<file path="src/rtl/uart_pkg.sv">
// Shared receiver definitions: FSM state encoding, parity modes and the
// bit-period calculation used by uart_rx_fifo.
package uart_pkg;

  localparam int unsigned PARITY_NONE = 0;
  localparam int unsigned PARITY_EVEN = 1;
  localparam int unsigned PARITY_ODD  = 2;

  typedef enum logic [2:0] {
    S_IDLE,
    S_START,
    S_DATA,
    S_PARITY,
    S_STOP,
    S_WAIT_IDLE
  } rx_state_e;

  function automatic int unsigned calc_pulse_width(input int unsigned clk_freq,
                                                   input int unsigned baud_rate);
    return clk_freq / baud_rate;
  endfunction

endpackage

</file>
<file path="src/rtl/uart_if.sv">
// Serial line bundle; word carries the payload on the driving side.
interface uart_if #(
  parameter int unsigned DATA_WIDTH = 8
);
  logic                  sig;
  logic [DATA_WIDTH-1:0] word;

  modport rx (input sig);
endinterface

</file>
<file path="src/rtl/sync_fifo.sv">
// Single-clock show-ahead FIFO; a push into a full FIFO lands only when a pop
// frees a slot in the same cycle.
module sync_fifo #(
  parameter  int unsigned WIDTH = 8,
  parameter  int unsigned DEPTH = 8,
  localparam int unsigned AW    = $clog2(DEPTH),
  localparam int unsigned CW    = AW + 1
) (
  input  logic             clk,
  input  logic             rst,
  input  logic             push,
  input  logic [WIDTH-1:0] push_data,
  input  logic             pop,
  output logic [WIDTH-1:0] pop_data,
  output logic             full,
  output logic             empty,
  output logic [AW:0]      count
);

  logic [WIDTH-1:0] mem [DEPTH];
  logic [AW-1:0]    wr_ptr;
  logic [AW-1:0]    rd_ptr;
  logic             wr_en_c;
  logic             rd_en_c;
  logic [AW:0]      count_d;

  assign rd_en_c  = pop && !empty;
  assign wr_en_c  = push && (!full || rd_en_c);
  assign pop_data = mem[rd_ptr];

  always_comb begin
    count_d = count;
    if (wr_en_c && !rd_en_c) begin
      count_d = count + CW'(1);
    end else if (rd_en_c && !wr_en_c) begin
      count_d = count - CW'(1);
    end
  end

  // Storage is cleared on reset so the head word reads zero after reset.
  always_ff @(posedge clk) begin
    if (rst) begin
      wr_ptr <= '0;
      rd_ptr <= '0;
      count  <= '0;
      full   <= 1'b0;
      empty  <= 1'b1;
      for (int i = 0; i < DEPTH; i++) begin
        mem[AW'(i)] <= '0;
      end
    end else begin
      if (wr_en_c) begin
        mem[wr_ptr] <= push_data;
        wr_ptr      <= wr_ptr + AW'(1);
      end
      if (rd_en_c) begin
        rd_ptr <= rd_ptr + AW'(1);
      end
      count <= count_d;
      full  <= (count_d == CW'(DEPTH));
      empty <= (count_d == '0);
    end
  end

endmodule

</file>
<file path="src/rtl/uart_rx_fifo.sv">
// UART receiver with mid-bit sampling, optional parity and stop checking,
// feeding received words into a show-ahead FIFO.
module uart_rx_fifo
  import uart_pkg::*;
#(
  parameter int unsigned DATA_WIDTH = 8,
  parameter int unsigned BAUD_RATE  = 115200,
  parameter int unsigned CLK_FREQ   = 100_000_000,
  parameter int unsigned PARITY     = 0,
  parameter int unsigned STOP_BITS  = 1,
  parameter int unsigned FIFO_DEPTH = 8
) (
  input  logic                          clk,
  input  logic                          rst,
  uart_if.rx                            rxif,
  input  logic                          sensor_ready,
  output logic [DATA_WIDTH-1:0]         sensor_data,
  output logic                          sensor_valid,
  output logic [$clog2(FIFO_DEPTH):0]   fifo_count,
  output logic                          frame_err,
  output logic                          parity_err,
  output logic                          overrun_err
);

  localparam int unsigned PULSE_WIDTH = calc_pulse_width(CLK_FREQ, BAUD_RATE);
  localparam int unsigned HALF_WIDTH  = PULSE_WIDTH / 2;
  localparam int unsigned CNT_W       = $clog2(PULSE_WIDTH + 1);
  localparam int unsigned BIT_W       = 4;

  localparam logic [CNT_W-1:0] PW_LAST   = CNT_W'(PULSE_WIDTH - 1);
  localparam logic [CNT_W-1:0] PW_FULL   = CNT_W'(PULSE_WIDTH);
  localparam logic [CNT_W-1:0] HALF_LAST = CNT_W'(HALF_WIDTH - 1);
  localparam logic [BIT_W-1:0] DATA_LAST = BIT_W'(DATA_WIDTH - 1);
  localparam logic [BIT_W-1:0] STOP_LAST = BIT_W'(STOP_BITS - 1);

  rx_state_e             state_q, state_d;
  logic                  rx_meta_q, rx_sync_q, rx_prev_q;
  logic [CNT_W-1:0]      tick_q, tick_d;
  logic [BIT_W-1:0]      bit_q, bit_d;
  logic [DATA_WIDTH-1:0] shift_q, shift_d;
  logic                  par_bad_q, par_bad_d;
  logic [CNT_W-1:0]      idle_cnt_q;
  logic                  armed_q;
  logic                  fall_c, exp_par_c, push_c, pop_c;
  logic                  frame_err_d, parity_err_d;
  logic                  fifo_full, fifo_empty;

  assign fall_c       = rx_prev_q && !rx_sync_q;
  assign exp_par_c    = (PARITY == PARITY_ODD) ? ~(^shift_q) : ^shift_q;
  assign sensor_valid = !fifo_empty;
  assign pop_c        = sensor_valid && sensor_ready;

  // Synchroniser and edge history; idle-high so reset never fakes a start.
  always_ff @(posedge clk) begin
    if (rst) begin
      rx_meta_q <= 1'b1;
      rx_sync_q <= 1'b1;
      rx_prev_q <= 1'b1;
    end else begin
      rx_meta_q <= rxif.sig;
      rx_sync_q <= rx_meta_q;
      rx_prev_q <= rx_sync_q;
    end
  end

  // Starts are only honoured once the line has been high for longer than one
  // bit, so a reset mid-frame cannot lock onto that frame's data edges.
  always_ff @(posedge clk) begin
    if (rst) begin
      idle_cnt_q <= '0;
      armed_q    <= 1'b0;
    end else begin
      if (!rx_sync_q) begin
        idle_cnt_q <= '0;
      end else if (idle_cnt_q != PW_FULL) begin
        idle_cnt_q <= idle_cnt_q + CNT_W'(1);
      end
      if (rx_sync_q && (idle_cnt_q == PW_FULL)) begin
        armed_q <= 1'b1;
      end
    end
  end

  always_ff @(posedge clk) begin
    if (rst) begin
      state_q     <= S_IDLE;
      tick_q      <= '0;
      bit_q       <= '0;
      shift_q     <= '0;
      par_bad_q   <= 1'b0;
      frame_err   <= 1'b0;
      parity_err  <= 1'b0;
      overrun_err <= 1'b0;
    end else begin
      state_q     <= state_d;
      tick_q      <= tick_d;
      bit_q       <= bit_d;
      shift_q     <= shift_d;
      par_bad_q   <= par_bad_d;
      frame_err   <= frame_err_d;
      parity_err  <= parity_err_d;
      overrun_err <= push_c && fifo_full && !pop_c;
    end
  end

  always_comb begin
    state_d      = state_q;
    tick_d       = tick_q + CNT_W'(1);
    bit_d        = bit_q;
    shift_d      = shift_q;
    par_bad_d    = par_bad_q;
    push_c       = 1'b0;
    frame_err_d  = 1'b0;
    parity_err_d = 1'b0;
    unique case (state_q)
      S_IDLE: begin
        tick_d = '0;
        if (fall_c && armed_q) begin
          state_d   = S_START;
          bit_d     = '0;
          par_bad_d = 1'b0;
        end
      end
      S_START: begin
        if (tick_q == HALF_LAST) begin
          tick_d  = '0;
          state_d = rx_sync_q ? S_IDLE : S_DATA;
        end
      end
      S_DATA: begin
        if (tick_q == PW_LAST) begin
          tick_d  = '0;
          shift_d = {rx_sync_q, shift_q[DATA_WIDTH-1:1]};
          bit_d   = bit_q + BIT_W'(1);
          if (bit_q == DATA_LAST) begin
            bit_d   = '0;
            state_d = (PARITY != PARITY_NONE) ? S_PARITY : S_STOP;
          end
        end
      end
      S_PARITY: begin
        if (tick_q == PW_LAST) begin
          tick_d    = '0;
          par_bad_d = (rx_sync_q != exp_par_c);
          state_d   = S_STOP;
        end
      end
      S_STOP: begin
        if (tick_q == PW_LAST) begin
          tick_d = '0;
          if (!rx_sync_q) begin
            frame_err_d = 1'b1;
            state_d     = S_WAIT_IDLE;
          end else if (bit_q == STOP_LAST) begin
            state_d = S_IDLE;
            if (par_bad_q) begin
              parity_err_d = 1'b1;
            end else begin
              push_c = 1'b1;
            end
          end else begin
            bit_d = bit_q + BIT_W'(1);
          end
        end
      end
      S_WAIT_IDLE: begin
        if (!rx_sync_q) begin
          tick_d = '0;
        end else if (tick_q == PW_LAST) begin
          state_d = S_IDLE;
        end
      end
      default: state_d = S_IDLE;
    endcase
  end

  sync_fifo #(
    .WIDTH (DATA_WIDTH),
    .DEPTH (FIFO_DEPTH)
  ) u_fifo (
    .clk       (clk),
    .rst       (rst),
    .push      (push_c),
    .push_data (shift_q),
    .pop       (pop_c),
    .pop_data  (sensor_data),
    .full      (fifo_full),
    .empty     (fifo_empty),
    .count     (fifo_count)
  );

endmodule

</file>
<file path="src/flat_wrapper.sv">
// flat-port wrapper written by rule: the top's interface ports become plain ports
module uart_rx_fifo_flat import uart_pkg::*;
#(
  parameter int unsigned DATA_WIDTH = 8,
  parameter int unsigned BAUD_RATE  = 115200,
  parameter int unsigned CLK_FREQ   = 100_000_000,
  parameter int unsigned PARITY     = 0,
  parameter int unsigned STOP_BITS  = 1,
  parameter int unsigned FIFO_DEPTH = 8
)
  (clk, rst, sensor_ready, sensor_data, sensor_valid, fifo_count, frame_err, parity_err, overrun_err, rxif_sig);
  uart_if #(.DATA_WIDTH(DATA_WIDTH)) rxif_i ();
  input  logic clk;
  input  logic rst;
  input  logic sensor_ready;
  output logic [DATA_WIDTH-1:0] sensor_data;
  output logic sensor_valid;
  output logic [$clog2(FIFO_DEPTH):0] fifo_count;
  output logic frame_err;
  output logic parity_err;
  output logic overrun_err;
  input wire logic [$bits(rxif_i.sig)-1:0] rxif_sig;
  assign rxif_i.sig = rxif_sig;
  uart_rx_fifo #(.DATA_WIDTH(DATA_WIDTH), .BAUD_RATE(BAUD_RATE), .CLK_FREQ(CLK_FREQ), .PARITY(PARITY), .STOP_BITS(STOP_BITS), .FIFO_DEPTH(FIFO_DEPTH)) u_core (.clk(clk), .rst(rst), .rxif(rxif_i), .sensor_ready(sensor_ready), .sensor_data(sensor_data), .sensor_valid(sensor_valid), .fifo_count(fifo_count), .frame_err(frame_err), .parity_err(parity_err), .overrun_err(overrun_err));
endmodule
</file>
<file path="config.mk">
export PLATFORM = ihp-sg13g2
export DESIGN_NAME = uart_rx_fifo_flat
export DESIGN_NICKNAME = d
export VERILOG_FILES = /design/src/rtl/uart_pkg.sv /design/src/rtl/uart_if.sv /design/src/rtl/sync_fifo.sv /design/src/rtl/uart_rx_fifo.sv /design/src/flat_wrapper.sv
export SDC_FILE = /design/constraint.sdc
export NUM_CORES = 1
export LEC_CHECK = 0
export BUFFER_PORTS_ARGS = -buffer_cell sg13g2_buf_2
export CAP_MARGIN = 20
export CORE_ASPECT_RATIO = 0.9
export CORE_MARGIN = 25
export CORE_UTILIZATION = 25
export CTS_CLUSTER_SIZE = 5
export DETAILED_ROUTE_END_ITERATION = 16
export SYNTH_ARGS = -nofsm -noshare
export SYNTH_HDL_FRONTEND = slang
export SYNTH_SLANG_ARGS = --single-unit
</file>
<file path="constraint.sdc">
create_clock -name clk -period 2.2 [get_ports clk]
set_clock_uncertainty 0.2 [all_clocks]
set_input_delay 0.55 -clock clk [delete_from_list [all_inputs] [get_ports clk]]
set_output_delay 0.55 -clock clk [all_outputs]
set_load 0.01 [all_outputs]
</file>
<file path="ihp-sg13g2_excerpts/config.mk">
# From ihp-sg13g2/config.mk (excerpt)
# The design's config.mk overrides what is set with ?=.
export DONT_USE_CELLS += \
sg13g2_lgcp_1 \
sg13g2_sighold \
sg13g2_slgcp_1 \
sg13g2_dfrbp_2
export IO_PLACER_V ?= Metal2
export IO_PLACER_H ?= Metal3
export CORE_MARGIN ?= 17.5
export PLACE_DENSITY ?= 0.65
export MIN_ROUTING_LAYER    ?= Metal2
export MAX_ROUTING_LAYER    ?= Metal5
</file>
<file path="ihp-sg13g2_excerpts/tech.lef">
# From ihp-sg13g2/lef/sg13g2_tech.lef (excerpt)
LAYER Metal2
  TYPE ROUTING ;
  DIRECTION VERTICAL ;
  PITCH 0.48 ;
  WIDTH 0.20 ;
END Metal2
LAYER Metal3
  TYPE ROUTING ;
  DIRECTION HORIZONTAL ;
  PITCH 0.42 ;
  WIDTH 0.20 ;
END Metal3
LAYER Metal4
  TYPE ROUTING ;
  DIRECTION VERTICAL ;
  PITCH 0.48 ;
  WIDTH 0.20 ;
END Metal4
LAYER Metal5
  TYPE ROUTING ;
  DIRECTION HORIZONTAL ;
  PITCH 0.42 ;
  WIDTH 0.20 ;
END Metal5
# From ihp-sg13g2/lef/sg13g2_stdcell.lef (excerpt)
SITE CoreSite
  CLASS CORE ;
  SIZE 0.48 BY 3.78 ;
END CoreSite
</file>
<file path="ihp-sg13g2_excerpts/setRC.tcl">
# From ihp-sg13g2/setRC.tcl (excerpt)
# Resistance in kohm and capacitance in pF, per um of wire. Final timing uses extracted values instead.
set_layer_rc -layer Metal2 -resistance 2.53519E-03 -capacitance 1.69121E-04
set_layer_rc -layer Metal3 -resistance 1.54329E-03 -capacitance 1.82832E-04
set_layer_rc -layer Metal4 -resistance 6.31424E-04 -capacitance 1.66454E-04
set_layer_rc -layer Metal5 -resistance 6.84051E-04 -capacitance 8.57431E-05
set_wire_rc -signal -resistance 2.07259E-03 -capacitance 1.73072E-04
set_wire_rc -clock -resistance 2.48603E-03 -capacitance 1.44812E-04
</file>
<file path="ihp-sg13g2_excerpts/cells.lib">
/* Parts of the Liberty data used for synthesis and timing (excerpt, values as in the source).
   Cells: for some kinds of gate, the type with the most instances after synthesis of run 1. It also
   covers part of the worst setup path after layout of run 1. Some of that path's arcs have their
   delay table, with only the index points near the path's slews and loads. Of an arc's conditions,
   only those that set its delay on the path are kept. Everything else is left out. */
/* ihp-sg13g2/lib/sg13g2_stdcell_typ_1p20V_25C.lib */
library (sg13g2_stdcell_typ_1p20V_25C) {
  delay_model : table_lookup;
  capacitive_load_unit (1,pf);
  leakage_power_unit : "1pW";
  time_unit : "1ns";
  voltage_unit : "1V";
  nom_temperature : 25;
  nom_voltage : 1.2;
  operating_conditions (sg13g2_stdcell_typ_1p20V_25C) {
    process : 1;
    temperature : 25;
    voltage : 1.2;
  }
  lu_table_template (TIMING_DELAY_7x7ds1) {
    variable_1 : input_net_transition;
    variable_2 : total_output_net_capacitance;
  }
  cell (sg13g2_buf_2) {
    area : 9.072;
    pin (X) {
      direction : "output";
      function : "A";
      max_capacitance : 0.6;
      timing () {
        related_pin : "A";
        timing_sense : positive_unate;
        timing_type : combinational;
        cell_rise (TIMING_DELAY_7x7ds1) {
          index_1 ("0.0186, 0.0966");
          index_2 ("0.078, 0.1296, 0.216");
          values ( \
            "0.169967, 0.241918, 0.362315", \
            "0.20844, 0.280341, 0.400506" \
          );
        }
        cell_fall (TIMING_DELAY_7x7ds1) {
          index_1 ("0.0186, 0.0966");
          index_2 ("0.001, 0.0468");
          values ( \
            "0.0610477, 0.122568", \
            "0.0973287, 0.160149" \
          );
        }
      }
    }
    pin (A) {
      direction : "input";
      capacitance : 0.00261926;
      rise_capacitance : 0.002663;
      fall_capacitance : 0.00257552;
    }
  }
  cell (sg13g2_dfrbpq_1) {
    area : 48.9888;
    cell_leakage_power : 510.516;
    pin (Q) {
      direction : "output";
      function : "IQ";
      max_capacitance : 0.3;
      timing () {
        related_pin : "CLK";
        timing_sense : non_unate;
        timing_type : rising_edge;
        cell_rise (TIMING_DELAY_7x7ds1) {
          index_1 ("0.0186, 0.0966");
          index_2 ("0.001, 0.0234");
          values ( \
            "0.156312, 0.221556", \
            "0.193883, 0.259702" \
          );
        }
      }
    }
    pin (CLK) {
      direction : "input";
      capacitance : 0.00276968;
      rise_capacitance : 0.00296935;
      fall_capacitance : 0.00253673;
    }
    pin (D) {
      direction : "input";
      capacitance : 0.00141962;
      rise_capacitance : 0.00140953;
      fall_capacitance : 0.00142972;
    }
    pin (RESET_B) {
      direction : "input";
      capacitance : 0.00508666;
      rise_capacitance : 0.00509659;
      fall_capacitance : 0.00507838;
    }
    ff (IQ,IQN) {
      clear : "RESET_B'";
      clocked_on : "CLK";
      next_state : "D";
    }
  }
  cell (sg13g2_mux2_1) {
    area : 18.144;
    cell_leakage_power : 246.339;
    pin (X) {
      direction : "output";
      function : "(!S*A0)+(S*A1)";
      max_capacitance : 0.3;
      timing () {
        related_pin : "A0";
        timing_sense : positive_unate;
        timing_type : combinational;
        cell_fall (TIMING_DELAY_7x7ds1) {
          index_1 ("0.0186, 0.0966");
          index_2 ("0.001, 0.0234");
          values ( \
            "0.0971854, 0.171616", \
            "0.128783, 0.204304" \
          );
        }
      }
    }
    pin (A0) {
      direction : "input";
      capacitance : 0.00278055;
      rise_capacitance : 0.00282301;
      fall_capacitance : 0.00273808;
    }
    pin (A1) {
      direction : "input";
      capacitance : 0.00288461;
      rise_capacitance : 0.0029269;
      fall_capacitance : 0.00284232;
    }
    pin (S) {
      direction : "input";
      capacitance : 0.00505031;
      rise_capacitance : 0.00509659;
      fall_capacitance : 0.00500403;
    }
  }
  cell (sg13g2_mux4_1) {
    area : 38.1024;
    pin (X) {
      direction : "output";
      function : "(A0*(!S0*!S1))+(A1*(S0*!S1))+(A2*(!S0*S1))+(A3*(S0*S1))";
      max_capacitance : 0.3;
      timing () {
        related_pin : "S0";
        timing_sense : negative_unate;
        timing_type : combinational;
        when : "(A2 * !A3 * S1)";
        cell_fall (TIMING_DELAY_7x7ds1) {
          index_1 ("0.0966, 0.174, 0.3294, 0.6408");
          index_2 ("0.001, 0.0234");
          values ( \
            "0.234428, 0.315231", \
            "0.259685, 0.3404", \
            "0.296848, 0.377372", \
            "0.352369, 0.433161" \
          );
        }
      }
    }
    pin (A0) {
      direction : "input";
      capacitance : 0.0027824;
      rise_capacitance : 0.00282588;
      fall_capacitance : 0.00273892;
    }
    pin (A1) {
      direction : "input";
      capacitance : 0.00275974;
      rise_capacitance : 0.00280055;
      fall_capacitance : 0.00271894;
    }
    pin (A2) {
      direction : "input";
      capacitance : 0.00278105;
      rise_capacitance : 0.0028228;
      fall_capacitance : 0.0027393;
    }
    pin (A3) {
      direction : "input";
      capacitance : 0.00284281;
      rise_capacitance : 0.00288339;
      fall_capacitance : 0.00280222;
    }
    pin (S0) {
      direction : "input";
      capacitance : 0.00824878;
      rise_capacitance : 0.00983066;
      fall_capacitance : 0.0066669;
    }
    pin (S1) {
      direction : "input";
      capacitance : 0.00501805;
      rise_capacitance : 0.0050733;
      fall_capacitance : 0.0049628;
    }
  }
  cell (sg13g2_nand2_1) {
    area : 7.2576;
    cell_leakage_power : 81.2456;
    pin (Y) {
      direction : "output";
      function : "!(A*B)";
      max_capacitance : 0.3;
    }
    pin (A) {
      direction : "input";
      capacitance : 0.00288593;
      rise_capacitance : 0.00292764;
      fall_capacitance : 0.00284422;
    }
    pin (B) {
      direction : "input";
      capacitance : 0.00297812;
      rise_capacitance : 0.00309603;
      fall_capacitance : 0.0028602;
    }
  }
  cell (sg13g2_nor2_1) {
    area : 7.2576;
    cell_leakage_power : 82.9235;
    pin (Y) {
      direction : "output";
      function : "!(A+B)";
      max_capacitance : 0.3;
    }
    pin (A) {
      direction : "input";
      capacitance : 0.00304068;
      rise_capacitance : 0.00301218;
      fall_capacitance : 0.00306918;
    }
    pin (B) {
      direction : "input";
      capacitance : 0.00291906;
      rise_capacitance : 0.00299277;
      fall_capacitance : 0.00284534;
    }
  }
}
</file>
* Use of the excerpt's cells after synthesis of run 1
Instances and area:
- dfrbpq_1 | number 122, area of all instances 5976.6 um2
- nand2_1 | number 92, area of all instances 667.7 um2
- mux2_1 | number 45, area of all instances 816.5 um2
- nor2_1 | number 45, area of all instances 326.6 um2
- mux4_1 | number 16, area of all instances 609.6 um2
- buf_2 | number 5, area of all instances 45.4 um2
- types not in the excerpt (29) | number 279, area of all instances 2919.3 um2
- total | number 604, area of all instances 11361.7 um2

* Worst setup path after layout of run 1, arc by arc
With extracted wires. A load is pins plus wire; the timer also models wire resistance, so a delay can differ from the table's value at that load.
Start of the path: kind register to output, clock arrival at the launching flip-flop 0.3685 ns
Arc by arc:
- dfrbpq_1 | pins CLK->Q, transitions rise->rise, input wire delay 0.0000 ns, input slew 0.0226 ns, load 0.0067 pF, cell delay 0.1749 ns
- buf_2 | pins A->X, transitions rise->rise, input wire delay 0.0000 ns, input slew 0.0378 ns, load 0.0986 pF, cell delay 0.2063 ns
- mux4_1 | pins S0->X, transitions rise->fall, input wire delay 0.0019 ns, input slew 0.2062 ns, load 0.0114 pF, cell delay 0.3049 ns
- mux2_1 | pins A0->X, transitions fall->fall, input wire delay 0.0002 ns, input slew 0.0652 ns, load 0.0098 pF, cell delay 0.1456 ns
- buf_2 | pins A->X, transitions fall->fall, input wire delay 0.0002 ns, input slew 0.0536 ns, load 0.0142 pF, cell delay 0.0952 ns
At the end point: arrival time 1.2980 ns, data required time 1.4500 ns, path slack 0.1520 ns

==> run_results.csv, run 1 <==
group,metric,value,unit
clock_tree,clk_latency,0.37,ns
floorplan,core,44900,sq um
floorplan,io_pins,20,
placement,dp_hpwl,13100,um
hold_path,hold_path_depth,1,
clock_tree,clk_pin_slew,0.02,ns
route,drcViolationCount,0,
logic_synthesis,ys_seq_area_share,52.6,%
clock_tree,cts-htree-levels,5,
sta,drv_fanout,1,
setup_path,cp.arrival,1.30,ns
setup_path,crit_top_cell,"buf_2",
final_layout,drive_above_1_share,11.8,%
grt,grt_pass1_vias,4718,
clock_tree,numCtsBuffers,49,
clock_tree,cts_root_buf,"buf_8",
power,finalPower,6.37,mW
status,status,"finished, violations left",
power,p_leak,2010,nW
final_layout,nNetsFinal,797,
sta,worst_slack,0.152,ns
setup_path,crit_path_cell_trace,"buf_2 -> mux4_1 -> mux2_1 -> buf_2",
setup_path,cp_slowest_cell,"mux4_1",
route,drt_iter0_drc,136,
placement,dpl-instance-area,12300,sq um
sta,finalCriticalPeriod,2.05,ns
power,p_per_area,460,nW/um^2
route,wl_per_cell,22.4,um
status,failed_checks,"max-fanout violations",
route,dr_wl_metal4,131,um
clock_tree,clk_path_buf_depth,3,
placement,gp_congestion,0.444,
route,vias,4417,
sta,tns,0,ns
grt,grt_max_degree,17,
flow_run,drv_cap,0,
sta,min_period_over_period,93.1,%
sta,maxSlewViolCount,0,
logic_synthesis,syn_area,11400,sq um
hold_path,holdPathEnd,"u_core.rx_sync_q",
setup_path,timing.rr.end,"u_core.u_fifo.mem[4][7]",
route,routed_wl,17900,um
route,metal2_length,9200,um
grt,grt.total_usage,3.55,%
sta,hold_viol_final,0,
sta,tightest_slew,0.332,ns
route,dr.pass1.iters,4,
hold_path,hold_class,"reg2reg",
logic_synthesis,synth-seq-cells,122,
hold_path,min_from,"u_core.rx_meta_q",
clock_tree,cts.sinks,122,
floorplan,nWellTaps,0,
setup_path,path_class,"reg2out",
sta,slew_headroom,86.8,%
clock_tree,cts_resized,0,
grt,grt_antenna_before_repair,0,
sta,fmax,488,MHz
sta,finalHoldWorstSlack,0.0775,ns
final_layout,utilization,30.8,%
floorplan,die_w,275,um
floorplan,row_count,53,
logic_synthesis,synth_cell_types,35,
placement,dpl.cell_count,742,
logic_synthesis,syn_avg_cell_area,18.8,sq um
setup_path,startpoint_type,"flip-flop",
final_layout,area_delta_synth_final,21.8,%
logic_synthesis,yosys_warnings,2,
placement,preCtsSetupSlack,0.140,ns
final_layout,multi_input_area,4810,sq um
power,peakVddDrop,0.00388,V
clock_tree,cts_hold_buf,0,
floorplan,start_util,25.3,%
final_layout,seqCellArea,5980,sq um
logic_synthesis,syn_inst,604,
clock_tree,cts_setup_buffers,0,
final_layout,fill_cells,2946,
clock_tree,cts_tree,"built",
placement,io_buffers,19,
grt,grt_overflow,0,
setup_path,critPathMaxFanout,8,
sta,setup-violations-final,0,
final_layout,fin_area,13800,sq um
setup_path,rrSetupSlack,0.24,ns
final_layout,diodes,0,
grt,grt_pass1_wl,29400,um
logic_synthesis,synth_flop_cell,"dfrbpq_1",
sta,rsz0062_at_grt,"no",
floorplan,die_h,252,um
setup_path,r2r_start,"u_core.bit_q[0]",
final_layout,final_cell_mix,"122 x dfrbpq_1, 122 x tiehi, 92 x nand2_1, 45 x mux2_1, 45 x nor2_1",
route,wl_metal3,8530,um
floorplan,design.die.area,69300,sq um
final_layout,finalNonFillerCells,797,
route,drt.antenna.violating_nets,0,
setup_path,end_kind,"output pin",
setup_path,ff2ff_path_depth,6,
setup_path,slowest_delay,0.30,ns
setup_path,cp.required,1.45,ns
route,via_per_inst,5.54,
cells by family after synthesis:
group	Yosys count	share of synthesized area, %
simple gates	244	18.8
flops	122	52.6
compound gates	79	6.61
buf+inv	63	5.00
mux	61	12.6
xor+xnor	34	4.34
other cells	1	0.0639
area by class of cell:
class / count / area share (%)
flip-flops and latches: 122 / 43.2
multi-input cells: 418 / 34.8
clock buffers: 49 / 10.9
tie cells: 122 / 6.40
repair buffers: 65 / 3.93
inverters: 15 / 0.590
clock inverters: 6 / 0.236
worst max path at each step:
stage / start / end / slack [ns] / cells past startpoint
floorplan: flip-flop / sensor_data[0] / 0.22 / 4
global placement: sensor_ready / u_core.u_fifo.mem[1][4] / 0.18 / 9
detailed placement: sensor_ready / u_core.u_fifo.mem[4][5] / 0.14 / 7
CTS: flip-flop / sensor_data[5] / 0.09 / 4
global route: flip-flop / sensor_data[5] / 0.02 / 4
finish: flip-flop / sensor_data[3] / 0.15 / 4
flip-flops by register name (all words and copies together) (netlist names), 3 cells and up, named ones only:
register,count
u_core.tick_q,10
u_core.state_q,3
u_core.u_fifo.mem,64
u_core.u_fifo.count,4
u_core.u_fifo.wr_ptr,3
u_core.shift_q,8
u_core.idle_cnt_q,10
u_core.bit_q,4
u_core.u_fifo.rd_ptr,3
Yosys cell counts (5+ instances only):
library cell  count  area (sq um)
dfrbpq_1        122          5980
nand2_1          92           668
mux2_1           45           816
nor2_1           45           327
o21ai_1          38           345
buf_1            34           247
a21oi_1          31           281
xnor2_1          22           319
nand2b_1         19           172
mux4_1           16           610
inv_1            15          81.6
nand3_1          15           136
and2_1           12           109
xor2_1           12           174
nor3_1           11          99.8
or2_1             9          81.6
a21o_1            7          88.9
buf_8             7           165
nand2_2           7          76.2
nor4_1            6          65.3
buf_2             5          45.4
nand4_1           5          54.4
nor4_2            5           109
routing by layer:
layer | track usage [%] | share of wire, % | up-vias
Metal1 | - | - | 2420
Metal2 | 8.01 | 51 | 1960
Metal3 | 6.32 | 48 | 37
Metal4 | 0 | 0.73 | 0
Metal5 | 0 | 0 | -
worst max-delay path: cells and delay by family, from the launching register on:
family / cells / cell delay [ns]
mux: 2 / 0.45
buf+inv: 2 / 0.31
flops: 1 / 0.17
report_power, final:
group,switching [mW],internal (mW)
combinational,0.157,0.121
clock,0.836,2.16
sequential,0.0291,3.06
Power figures use the tool's default switching activity.
==> run 2: changes to the inputs <==
--- a/config.mk
+++ b/config.mk
@@ -5,13 +5,15 @@
 export SDC_FILE = /design/constraint.sdc
 export NUM_CORES = 1
 export LEC_CHECK = 0
-export BUFFER_PORTS_ARGS = -buffer_cell sg13g2_buf_2
 export CAP_MARGIN = 20
 export CORE_ASPECT_RATIO = 0.9
 export CORE_MARGIN = 25
 export CORE_UTILIZATION = 25
 export CTS_CLUSTER_SIZE = 5
 export DETAILED_ROUTE_END_ITERATION = 16
+export DONT_BUFFER_PORTS = 1
+export MAX_ROUTING_LAYER = Metal4
+export RECOVER_POWER = 50
 export SYNTH_ARGS = -nofsm -noshare
 export SYNTH_HDL_FRONTEND = slang
 export SYNTH_SLANG_ARGS = --single-unit
==> run 2 against run 1 <==
Against the previous run:
- the flow still finishes with violations (max-fanout violations)
- core utilization fell by 0.57 points
- register-to-register slack improved by 0.02 ns
- critical path depth fell by 1
- flip-flop and latch count did not move
- first-iteration DRC count rose by 7.4%
- sequential share of layout area rose by 0.82 points
- total power barely moved
- die area did not move
- routed wire length rose by 0.36%
- worst hold slack got worse by 0.025 ns
- critical endpoint unchanged
==> run_results.csv, run 2 (synthesized netlist as in run 1, its figures left out) <==
group,metric,value,unit
sta,hold_viol_final,0,
sta,fmax,490,MHz
final_layout,largest_reg_flops,64,
grt,grt_pass1_vias,4511,
clock_tree,cts-htree-levels,5,
route,metal2_length,9460,um
route,dr_wl_metal4,147,um
route,vias,4297,
sta,tns,0,ns
clock_tree,cts_tree,"built",
flow_run,drv_cap,0,
sta,finalCriticalPeriod,2.04,ns
placement,gp_congestion,0.546,
floorplan,die_w,275,um
floorplan,start_util,25.3,%
hold_path,hold_class,"in2reg",
power,p_per_area,469,nW/um^2
power,p_leak,2030,nW
clock_tree,clk_pin_slew,0.02,ns
floorplan,row_count,53,
grt,grt_overflow,0,
final_layout,drive_above_1_share,8.83,%
status,failed_checks,"max-fanout violations",
floorplan,die_h,252,um
setup_path,path_class,"reg2out",
setup_path,end_kind,"output pin",
route,wl_metal3,8310,um
grt,grt_max_degree,51,
power,pwr-share-clk,47.5,%
placement,io_buffers,0,
route,dr.pass1.iters,4,
final_layout,area_delta_synth_final,19.5,%
clock_tree,clk_latency,0.37,ns
floorplan,design.die.area,69300,sq um
floorplan,nWellTaps,0,
power,swShare,16.3,%
sta,maxSlewViolCount,0,
status,status,"finished, violations left",
final_layout,final_cell_mix,"122 x tiehi, 121 x dfrbpq_1, 92 x nand2_1, 45 x mux2_1, 45 x nor2_1",
setup_path,startpoint_type,"flip-flop",
sta,rsz0062_at_grt,"no",
grt,grt_pass1_wl,28900,um
grt,grt_antenna_before_repair,0,
clock_tree,cts_setup_buffers,0,
setup_path,cp.required,1.45,ns
final_layout,nNetsFinal,770,
sta,finalHoldWorstSlack,0.0526,ns
floorplan,core,44900,sq um
power,p_sw,1.04,mW
hold_path,min_from,"rst",
setup_path,critPathMaxFanout,7,
route,routed_wl,17900,um
clock_tree,cts_hold_buf,0,
final_layout,diodes,0,
route,via_per_inst,5.58,
final_layout,top_register,"u_core.u_fifo.mem",
sta,drv_fanout,1,
clock_tree,cts_root_buf,"buf_8",
sta,slew_headroom,85.5,%
sta,min_period_over_period,92.7,%
clock_tree,cts.sinks,122,
sta,setup-violations-final,0,
route,drt.antenna.violating_nets,0,
grt,grt.total_usage,4.83,%
setup_path,r2r_start,"u_core.bit_q[0]",
power,combPwrFrac,3.8,%
sta,tightest_slew,0.364,ns
final_layout,fill_cells,2918,
clock_tree,clk_path_buf_depth,3,
route,drt_iter0_drc,146,
route,wl_per_cell,23.3,um
power,p_int,5.33,mW
final_layout,final_common_cell,"tiehi",
floorplan,io_pins,20,
placement,dp_hpwl,12900,um
route,drcViolationCount,0,
setup_path,cp.arrival,1.29,ns
final_layout,reg.largest.list,"u_core.u_fifo.mem (64), u_core.idle_cnt_q (10), u_core.tick_q (10)",
clock_tree,numCtsBuffers,49,
power,peakVddDrop,0.0106,V
power,seq_power_share,48.6,%
[run 2: power groups by stage]
stage          combinational (mW)  clock [mW]  sequential, mW
3_3_place_gp                0.240           0            3.12
3_5_place_dp                0.239           0            3.12
5_1_grt                     0.274        3.18            3.10
4_1_cts                     0.241        3.06            3.10
6_report                    0.244        3.03            3.10
2_1_floorplan               0.227           0            3.10
[run 2: area by class of cell]
class	count	area (sq um)	area share [%]
repair buffers	38	303	2.23
clock inverters	6	32.7	0.240
tie cells	122	885	6.52
flip-flops and latches	122	5980	44.0
inverters	15	81.6	0.601
multi-input cells	418	4800	35.3
clock buffers	49	1500	11.1
[run 2: stage by stage]
stage	setup slack [ns]	instance area [sq um]	cells	total power [mW]	utilization, %
4_1_cts	0.00214	13600	770	6.40	30.3
6_report	0.161	13600	770	6.37	30.2
5_1_grt	0.0655	13600	770	6.56	30.2
3_5_place_dp	0.188	12100	715	3.36	26.8
2_1_floorplan	0.225	12200	725	3.33	-
3_3_place_gp	0.230	12100	715	3.36	26.8
[run 2: path summary, 6_finish.rpt]
| kind | end | slack, ns | depth (start not counted) |
|---|---|---|---|
| max | sensor_data[3] | 0.16 | 3 |
| min | u_core.armed_q | 0.05 | 1 |
| min reg2reg | u_core.rx_sync_q | 0.08 | 1 |
| max reg2reg | u_core.u_fifo.mem[1][4] | 0.26 | 8 |
[run 2: per-layer routing]
| metal | track usage [%] | share of wire [%] | vias up |
|---|---|---|---|
| Metal3 | 6.03 | 46 | 41 |
| Metal5 | - | 0 | - |
| Metal2 | 8.13 | 53 | 1884 |
| Metal1 | - | - | 2372 |
| Metal4 | 0 | 0.82 | 0 |
[run 2: what timing repair did]
item,CTS,global route
gates resized for setup,1,1
gates cloned,0,0
endpoints found under the setup margin,7,7
[run 2: worst max-delay path, stage by stage, from the launching register on]
cell and delay [ns]:
dfrbpq_2 0.26, buf_4 0.20, mux4_1 0.27, mux2_1 0.19
